--- src/rtl/dclk_tx_if.sv ---
// Serial transmitter link bundle: upstream item handshake, far-receiver busy
// return and the serial line itself.

`ifndef HDR_SZ
`define HDR_SZ 2
`endif
`ifndef PL_SZ
`define PL_SZ 4
`endif
`ifndef ADDR_SZ
`define ADDR_SZ 2
`endif

interface dclk_tx_if #(
    parameter int W = `HDR_SZ + `PL_SZ + `ADDR_SZ
) ();
    logic         valid;
    logic [W-1:0] item_in;
    logic         item_read;
    logic         channel_busy;
    logic         serial_out;
    logic         busy;

    // Environment side: upstream producer plus the far receiver's busy line.
    modport master (
        output valid,
        output item_in,
        input  item_read,
        output channel_busy,
        input  serial_out,
        input  busy
    );

    // Transmitter side.
    modport slave (
        input  valid,
        input  item_in,
        output item_read,
        input  channel_busy,
        output serial_out,
        output busy
    );
endinterface

--- src/rtl/dclk_tx.sv ---
// Serial item transmitter: accepts one item, waits for the receiver to be
// clear, sends a 1 head bit then W data bits LSB first, and waits for the
// receiver's busy round trip before taking the next item.

`ifndef HDR_SZ
`define HDR_SZ 2
`endif
`ifndef PL_SZ
`define PL_SZ 4
`endif
`ifndef ADDR_SZ
`define ADDR_SZ 2
`endif

module dclk_tx #(
    parameter int    routerid = -1,
    parameter string port     = "unknown",
    parameter int    W        = `HDR_SZ + `PL_SZ + `ADDR_SZ
) (
    input logic      rclk,
    input logic      reset,
    dclk_tx_if.slave bus
);
    localparam int CW = $clog2(W);

    if (W < 4) begin : g_bad_width
        $error("dclk_tx router %0d port %s: W must be >= 4", routerid, port);
    end

    typedef enum logic [2:0] {
        StIdle,
        StWaitClear,
        StStart,
        StShift,
        StDrain
    } state_e;

    state_e          state_q, state_d;
    logic            sync_q;
    logic            busy_s;
    logic [W-1:0]    sr_q, sr_d;
    logic [CW-1:0]   cnt_q, cnt_d;
    logic            seen_busy_q, seen_busy_d;
    logic            serial_q, serial_d;
    logic            accept;

    // Two-flop synchronizer for the receiver's asynchronous busy line.
    always_ff @(posedge rclk) begin
        if (reset) begin
            sync_q <= 1'b0;
            busy_s <= 1'b0;
        end else begin
            sync_q <= bus.channel_busy;
            busy_s <= sync_q;
        end
    end

    // State, shift register, bit counter, busy-seen flag and registered line.
    always_ff @(posedge rclk) begin
        if (reset) begin
            state_q     <= StIdle;
            sr_q        <= '0;
            cnt_q       <= '0;
            seen_busy_q <= 1'b0;
            serial_q    <= 1'b0;
        end else begin
            state_q     <= state_d;
            sr_q        <= sr_d;
            cnt_q       <= cnt_d;
            seen_busy_q <= seen_busy_d;
            serial_q    <= serial_d;
        end
    end

    // Next state; serial_d is the line value for the state being entered.
    always_comb begin
        state_d     = state_q;
        sr_d        = sr_q;
        cnt_d       = cnt_q;
        seen_busy_d = seen_busy_q;
        serial_d    = 1'b0;
        accept      = 1'b0;
        unique case (state_q)
            StIdle: begin
                if (bus.valid) begin
                    accept  = 1'b1;
                    sr_d    = bus.item_in;
                    state_d = StWaitClear;
                end
            end
            StWaitClear: begin
                if (!busy_s) begin
                    state_d     = StStart;
                    serial_d    = 1'b1;
                    seen_busy_d = 1'b0;
                end
            end
            StStart: begin
                serial_d = sr_q[0];
                sr_d     = sr_q >> 1;
                cnt_d    = '0;
                state_d  = StShift;
            end
            StShift: begin
                if (busy_s) begin
                    seen_busy_d = 1'b1;
                end
                if (cnt_q == CW'(W - 1)) begin
                    state_d = StDrain;
                end else begin
                    serial_d = sr_q[0];
                    sr_d     = sr_q >> 1;
                    cnt_d    = cnt_q + 1'b1;
                end
            end
            StDrain: begin
                // Leave only after the receiver has shown busy and then cleared.
                if (busy_s) begin
                    seen_busy_d = 1'b1;
                end else if (seen_busy_q) begin
                    state_d = StIdle;
                end
            end
            default: state_d = StIdle;
        endcase
    end

    // Reset wins over acceptance, so the pulse is masked while reset is high.
    assign bus.item_read  = accept & ~reset;
    assign bus.serial_out = serial_q;
    assign bus.busy       = (state_q != StIdle);

endmodule

--- src/flat_wrapper.sv ---
// flat-port wrapper written by rule: the top's interface ports become plain ports
module dclk_tx_flat 
#(
    parameter int    routerid = -1,
    parameter string port     = "       ",
    parameter int    W        = `HDR_SZ + `PL_SZ + `ADDR_SZ
)
  (rclk, reset, bus_valid, bus_item_in, bus_item_read, bus_channel_busy, bus_serial_out, bus_busy);
  dclk_tx_if #(.W(W)) bus_i ();
  input logic rclk;
  input logic reset;
  input wire logic [$bits(bus_i.valid)-1:0] bus_valid;
  input wire logic [$bits(bus_i.item_in)-1:0] bus_item_in;
  output wire logic [$bits(bus_i.item_read)-1:0] bus_item_read;
  input wire logic [$bits(bus_i.channel_busy)-1:0] bus_channel_busy;
  output wire logic [$bits(bus_i.serial_out)-1:0] bus_serial_out;
  output wire logic [$bits(bus_i.busy)-1:0] bus_busy;
  assign bus_i.valid = bus_valid;
  assign bus_i.item_in = bus_item_in;
  assign bus_item_read = bus_i.item_read;
  assign bus_i.channel_busy = bus_channel_busy;
  assign bus_serial_out = bus_i.serial_out;
  assign bus_busy = bus_i.busy;
  dclk_tx #(.routerid(routerid), .port(port), .W(W)) u_core (.rclk(rclk), .reset(reset), .bus(bus_i));
endmodule
--- config.mk ---
export PLATFORM = asap7
export DESIGN_NAME = dclk_tx_flat
export DESIGN_NICKNAME = d
export VERILOG_FILES = /design/src/rtl/dclk_tx_if.sv /design/src/rtl/dclk_tx.sv /design/src/flat_wrapper.sv
export SDC_FILE = /design/constraint.sdc
export NUM_CORES = 1
export LEC_CHECK = 0
export BUFFER_PORTS_ARGS = -buffer_cell BUFx2_ASAP7_75t_R
export CORE_MARGIN = 2
export CORE_UTILIZATION = 45
export CORNER = TC
export CTS_CLUSTER_SIZE = 30
export DETAILED_ROUTE_END_ITERATION = 16
export PLACE_DENSITY = 0.64
export SLEW_MARGIN = 20
export SYNTH_ARGS = -nofsm -noshare
export SYNTH_HDL_FRONTEND = slang
export SYNTH_SLANG_ARGS = --single-unit
--- constraint.sdc ---
# times in ps, capacitances in fF
create_clock -name rclk -period 306 [get_ports rclk]
set_clock_uncertainty 20 [all_clocks]
set_input_delay 15.3 -clock rclk [delete_from_list [all_inputs] [get_ports rclk]]
set_output_delay 15.3 -clock rclk [all_outputs]
set_load 0.5 [all_outputs]
==> impl_metrics.toml, run 1 <==
[worst_setup_path]
critical_path.endpoint_type = "primary output"
crit_fanout = 8
cp_slowest_cell = "DFFHQNx1_ASAP7_75t_R"
worst_setup_path_startpoint = "u_core.state_q[1]"
timing.critical_path.cells = "AND4x2 > AND2x2 > BUFx2"
required_time_of_the_worst_setup_path_ps = 271
critical_path.n_buffers_inverters = 1
worstSetupStartpointType = "flip-flop"
crit_cells = 3
cpPeakStageDelay_ps = 85
critPathArrivalTime_ps = 232
worstReg2RegStart = "u_core.state_q[1]"
critical-path-top-delay-family = "flip-flops"
timing.reg2reg.worst_path_depth = 4
worst-setup-path-type = "flip-flop to primary output"

[global_routing]
globalRouteOverflowTotal = 0
grt_first_pass_wirelength_um = 454
grt_max_degree = 16
globalRouteTotalUtil_pct = 3.83
first_global_vias = 991

[job]
max_cap_violations = 0

[placed_design]
pre_cts_ws_ps = 43.8
gpl.final_weighted_congestion = 0.493
buffer_ports.inserted = 14
detailed_place_hpwl_um = 200
placed_area_um2 = 15.8

[pwr]
p_sw_share_pct = 27.3
powerDensity_nw_per_um2 = 8730
switchingPower_w = 0.0000407
p_clk_share_pct = 21.0
logic_gate_share_of_total_power_pct = 25.6
seqPwrFrac_pct = 53.4
power.static_leakage_nw = 14.3
irDropWorstVdd_mv = 3.55
intPower_w = 0.000108

[timing]
finalSetupViolations = 0
final_layout_worst_hold_slack_ps = 1.38
timing.final.hold_violations = 0
timing.final.ws_setup_ps = 39.2
fin_tns_setup_ps = 0
grt_setup_unrepaired = "no"
post-route-period-util_pct = 87.2
achievable-frequency_ghz = 3.75
min_period_ps = 267
max_slew_margin_pct = 76.4
maxSlewViolCount = 0
worst-slew-pin-transition_ps = 75.5

[layout]
num-nets-final = 156
synthToLayoutAreaGrowth_pct = 23.0
layout_commonest_cell = "BUFx2_ASAP7_75t_R"
regArea_um2 = 5.25
design_area_um2 = 17.1
insertedDiodeCount = 0
multi_input_comb_area_um2 = 7.39
layout-drive-gt1-share_pct = 44.4
num-fill-cells = 159
mostFrequentLayoutCells = "32 x BUFx2_ASAP7_75t_R, 18 x DFFHQNx1_ASAP7_75t_R, 15 x INVx1_ASAP7_75t_R"

[die]
placement_rows = 19
start_util_pct = 49.7
chipHeight_um = 9.56
die_width_um = 9.56
die_area_um2 = 91.3
core_area_um2 = 28.0
boundaryPins = 15

[clocking]
maximum_count_of_clock_buffers_along_a_single_path = 2
cts_inserted_buffers = 3
tritoncts = "done"
clk_pin_slew_ps = 31
cts-root-buf = "BUFx2_ASAP7_75t_R"
clock_sinks = 18
clock_latency_ps = 45
ctsHtreeMaxLevel = 1
setup_buffers_after_cts = 0

[route]
final_antenna_net_count = 0
drt_drc_violations_left = 0
dr_total_vias = 1091
dr_vias_cell = 6.06
routedWlPerCell_um = 1.56
route.final.wire_length_um = 281
firstDrtPassIters = 3
drt_iter0_drc = 8

[yosys]
async_reset_ff_share_pct = 0
synth_cell_types = 22
postSynthRegisterBits = 18
syn_area_um2 = 13.9
synth_fp_nets = 125
ys.flop_type = "DFFHQNx1_ASAP7_75t_R"
synth-warning-count = 1
share_of_synthesized_area_occupied_by_flip_flops_and_latches_pct = 37.8
avgSynthCellArea_um2 = 0.123
syn_inst = 113

[hold_path]
timing.hold.worst.start = "bus_valid"
hold_path_depth = 4
holdCritPathClass = "primary input to flip-flop"

[run_status]
run_status = "completed"
## repair_timing
| item | in CTS | in global routing |
|---|---|---|
| hold endpoints to repair | 16 | 0 |
| hold buffers | 15 | 0 |
| gates resized for setup | 0 | 0 |
## layout make-up
class / instances / share of cell area [%]
Clock buffer: 3 / 1.28
Inverter: 16 / 4.35
Multi-Input combinational cell: 73 / 43.3
Sequential cell: 18 / 30.7
Tap cell: 38 / 6.48
Timing Repair Buffer: 32 / 13.9
## routing by layer
metal  vias to the layer above  routed length, µm  GRT usage [%]
M1                         453                  -              -
M6                           0                  0              0
M7                           -                  0              0
M3                          51                126           6.99
M4                          10                 28           1.81
M2                         577                111           8.17
M5                           0                 14           1.79
## flip-flops by register name, summed over array words and instances, names as in the netlist
signal                 count
u_core.bus.serial_out      1
u_core.busy_s              1
u_core.cnt_q               3
u_core.seen_busy_q         1
u_core.sr_q                8
u_core.state_q             3
u_core.sync_q              1
## tightest hold or removal path: stages
cell and delay (ps):
BUFx2_ASAP7_75t_R 15, AND3x1_ASAP7_75t_R 24, OR4x1_ASAP7_75t_R 20, OAI21x1_ASAP7_75t_R 10
## cells by family after synthesis
group | synth area share [%]
DFF | 37.8
buffers and inverters | 9.02
AOI/OAI and AO/OA | 27.8
and+or+nand+nor | 25.4
## power by group through the flow
stage	registers (W)	logic, W	clock network [W]
after floorplan	0.0000820	0.0000293	0
after global placement	0.0000826	0.0000348	0
after global routing	0.0000798	0.0000402	0.0000347
after detailed placement	0.0000826	0.0000349	0
after CTS	0.0000796	0.0000382	0.0000319
final	0.0000796	0.0000382	0.0000313
## final timing paths
kind / slack, ps / to
setup / recovery: 39 / bus_item_read
hold / removal: 1 / u_core.state_q[2]
setup reg to reg: 42 / u_core.sr_q[1]
hold reg to reg: 29 / u_core.busy_s
## through the flow
stage	instances	total power, W	utilization [%]
finish	180	0.000149	61.1
global route	180	0.000155	61.1
CTS	180	0.000150	61.1
detailed placement	162	0.000118	56.4
global placement	162	0.000117	56.4
floorplan	113	0.000111	-
## Yosys cell counts (2+ instances only)
cell                  number  area share, %
AND2x2_ASAP7_75t_R         3            1.9
AND3x1_ASAP7_75t_R        14            8.8
AO21x1_ASAP7_75t_R        12            7.6
AOI211x1_ASAP7_75t_R       2            2.5
AOI21x1_ASAP7_75t_R        3            2.5
BUFx2_ASAP7_75t_R          5            2.6
DFFHQNx1_ASAP7_75t_R      18             38
INVx1_ASAP7_75t_R         15            4.7
NAND2x1_ASAP7_75t_R        2            1.3
NOR2x1_ASAP7_75t_R         3            1.9
OA211x2_ASAP7_75t_R        9            7.6
OA21x2_ASAP7_75t_R         5            3.7
OR2x2_ASAP7_75t_R          8            5.0
OR3x1_ASAP7_75t_R          3            1.9
OR4x1_ASAP7_75t_R          4            2.9
(Power assumes the default switching activity.)
==> inputs of run 2 (changes only) <==
--- a/config.mk
+++ b/config.mk
@@ -5,13 +5,14 @@
 export SDC_FILE = /design/constraint.sdc
 export NUM_CORES = 1
 export LEC_CHECK = 0
+export ABC_AREA = 1
 export BUFFER_PORTS_ARGS = -buffer_cell BUFx2_ASAP7_75t_R
 export CORE_MARGIN = 2
 export CORE_UTILIZATION = 45
 export CORNER = TC
 export CTS_CLUSTER_SIZE = 30
 export DETAILED_ROUTE_END_ITERATION = 16
-export PLACE_DENSITY = 0.64
+export PLACE_DENSITY = 0.63
 export SLEW_MARGIN = 20
 export SYNTH_ARGS = -nofsm -noshare
 export SYNTH_HDL_FRONTEND = slang
==> run 2 against run 1 <==
Net effect: sequential share of layout area down 4.4 points; combinational power rose by 120%; register-to-register slack lost 25 ps; setup slack got worse by 22 ps; maximum frequency fell by 7.7%; critical path depth rose by 4; utilization shrank 1.8 points; critical path type is now flip-flop to flip-flop; largest cell class unchanged.
==> impl_metrics.toml, run 2 <==
[clocking]
clock_sinks = 18
setup_buffers_after_cts = 0
cts_hold_buf = 23
clock_latency_ps = 46
maximum_count_of_clock_buffers_along_a_single_path = 2
tritoncts = "done"
cts_inserted_buffers = 3
cts-resized-gates = 0
cts-root-buf = "BUFx2_ASAP7_75t_R"
clk_pin_slew_ps = 34
ctsHtreeMaxLevel = 1

[worst_setup_path]
required_time_of_the_worst_setup_path_ps = 332
critPathArrivalTime_ps = 315
worst-setup-path-type = "flip-flop to flip-flop"
critical_path.endpoint_type = "flip-flop"
crit_fanout = 9
worstSetupStartpointType = "flip-flop"

[placed_design]
gpl.final_weighted_congestion = 0.493
pre_cts_ws_ps = 38.6
placed_area_um2 = 17.9
number_of_placed_instances_with_taps_included = 186
detailed_place_hpwl_um = 213
buffer_ports.inserted = 14

[yosys]
synth_top_area_share_pct = 32.1
synth_cell_types = 23
synth-simple-area-share_pct = 26.1
synth_largest_area_cell = "DFFHQNx1_ASAP7_75t_R"
dominant_combinational_cell_family_by_area_after_synthesis = "compound AO/OA/AOI/OAI gates"
synth_fp_nets = 147
syn_inst = 135
avgSynthCellArea_um2 = 0.121
syn_area_um2 = 16.4
area_share_of_fa_ha_maj_cells_after_synthesis_pct = 0
postSynthRegisterBits = 18
async_reset_ff_share_pct = 0
synth_xor_area_share_pct = 0
netlist_top_cells_count = "22 x INVx1_ASAP7_75t_R, 18 x DFFHQNx1_ASAP7_75t_R, 18 x OAI21x1_ASAP7_75t_R, 14 x NOR2x1_ASAP7_75t_R"
synthTopCellsByArea = "DFFHQNx1_ASAP7_75t_R 32%, OAI21x1_ASAP7_75t_R 13%, AOI21x1_ASAP7_75t_R 7.8%"
synth-warning-count = 1
ys.flop_type = "DFFHQNx1_ASAP7_75t_R"
synth_most_common_cell = "INVx1_ASAP7_75t_R"
synth_compound_gate_area_share_pct = 29.0
share_of_synthesized_area_occupied_by_flip_flops_and_latches_pct = 32.1

[die]
die_area_um2 = 101
placement_rows = 21
chipHeight_um = 10.0
die_width_um = 10.0
start_util_pct = 48.6
boundaryPins = 15
core_area_um2 = 33.7

[layout]
num-nets-final = 185
layout_commonest_cell = "BUFx2_ASAP7_75t_R"
insertedDiodeCount = 0
mostFrequentLayoutCells = "41 x BUFx2_ASAP7_75t_R, 22 x INVx1_ASAP7_75t_R, 18 x OAI21x1_ASAP7_75t_R, 18 x DFFHQNx1_ASAP7_75t_R, 14 x NOR2x1_ASAP7_75t_R"
largestRegisters = "u_core.sr_q (8), u_core.cnt_q (3), u_core.state_q (3)"
largest_register_ff_count = 8
design_area_um2 = 20.0
non_filler_instance_count_after_layout = 214
synthToLayoutAreaGrowth_pct = 21.9
layout-drive-gt1-share_pct = 36.6
largest_register = "u_core.sr_q"

[route]
drt_drc_violations_left = 0
routedWlPerCell_um = 1.34
dr_vias_cell = 5.41
drt_iter0_drc = 6
route.final.wire_length_um = 287
final_antenna_net_count = 0
dr_total_vias = 1157
firstDrtPassIters = 2

[timing]
worst-slew-pin-transition_ps = 74.3
finalSetupViolations = 0
timing.final.ws_setup_ps = 17.0
final_layout_worst_hold_slack_ps = 3.53
grt_setup_unrepaired = "no"
achievable-frequency_ghz = 3.46
post-route-period-util_pct = 94.4
max_slew_margin_pct = 76.8
maxSlewViolCount = 0
fin_tns_setup_ps = 0
timing.final.hold_violations = 0
min_period_ps = 289

[job]
max_cap_violations = 0

[global_routing]
grt_first_pass_wirelength_um = 475
grt_max_degree = 11
first_global_vias = 1107
globalRouteTotalUtil_pct = 3.66
globalRouteOverflowTotal = 0

[hold_path]
holdCritPathClass = "primary input to flip-flop"

[pwr]
powerDensity_nw_per_um2 = 10700
irDropWorstVdd_mv = 2.65
power.static_leakage_nw = 15.8

[run_status]
run_status = "completed"
## run 2: cell count changes after synthesis, moves of 3 or more
cell | before | now
AND3x1_ASAP7_75t_R | 14 | 3
OR2x2_ASAP7_75t_R | 8 | 0
OA211x2_ASAP7_75t_R | 9 | 0
NOR2x1_ASAP7_75t_R | 3 | 14
NOR2x2_ASAP7_75t_R | 0 | 4
AOI21x1_ASAP7_75t_R | 3 | 11
NAND2x1_ASAP7_75t_R | 2 | 7
NAND2x2_ASAP7_75t_R | 0 | 3
OAI21x1_ASAP7_75t_R | 1 | 18
OR4x1_ASAP7_75t_R | 4 | 0
BUFx2_ASAP7_75t_R | 5 | 1
INVx1_ASAP7_75t_R | 15 | 22
## run 2: per-stage QoR
stage	utilization, %	power, W
5_1_grt	59.3	0.000221
3_5_place_dp	53.1	0.000170
4_1_cts	59.0	0.000213
6_report	59.3	0.000213
2_1_floorplan	-	0.000167
3_3_place_gp	53.1	0.000170
## run 2: layer usage
layer / up-vias / track usage [%] / wire length (µm)
M6: 0 / 0 / 0
M3: 51 / 6.87 / 130
M2: 598 / 8.13 / 119
M5: 0 / 1.50 / 10
M1: 498 / - / -
M4: 10 / 1.38 / 27
M7: - / 0 / 0
## run 2: worst max-delay path, cell delays in order, from the launching register on
cell                  delay (ps)
DFFHQNx1_ASAP7_75t_R          85
NAND2x2_ASAP7_75t_R           51
NOR2x2_ASAP7_75t_R            25
INVx2_ASAP7_75t_R             18
NOR2x2_ASAP7_75t_R            28
OAI21x1_ASAP7_75t_R           24
AOI21x1_ASAP7_75t_R           13
BUFx2_ASAP7_75t_R             21
## run 2: final cells by class
class / count / area (µm²)
Fill cell: 198 / 13.7
Multi-Input combinational cell: 85 / 9.03
Sequential cell: 18 / 5.25
Timing Repair Buffer: 40 / 2.95
Tap cell: 42 / 1.22
Inverter: 25 / 1.18
Clock buffer: 4 / 0.335
## run 2: final timing paths
check | from | end | slack [ps] | cells past startpoint
max | u_core.state_q[2] | u_core.sr_q[3] | 17 | 7
min | bus_valid | u_core.sr_q[2] | 4 | 4
max reg2reg | u_core.state_q[2] | u_core.sr_q[3] | 17 | 7
min reg2reg | u_core.sync_q | u_core.busy_s | 30 | 1
## run 2: kinds of logic after synthesis
logic type | Yosys count
buf+inv | 32
flops | 18
compound gates | 44
simple gates | 41
## run 2: where the power goes
part	internal [W]	leakage (nW)	switching, W
Clock	0.0000161	0.341	0.0000232
Sequential	0.0000815	4.01	0.00000593
Combinational	0.0000341	11.4	0.0000518
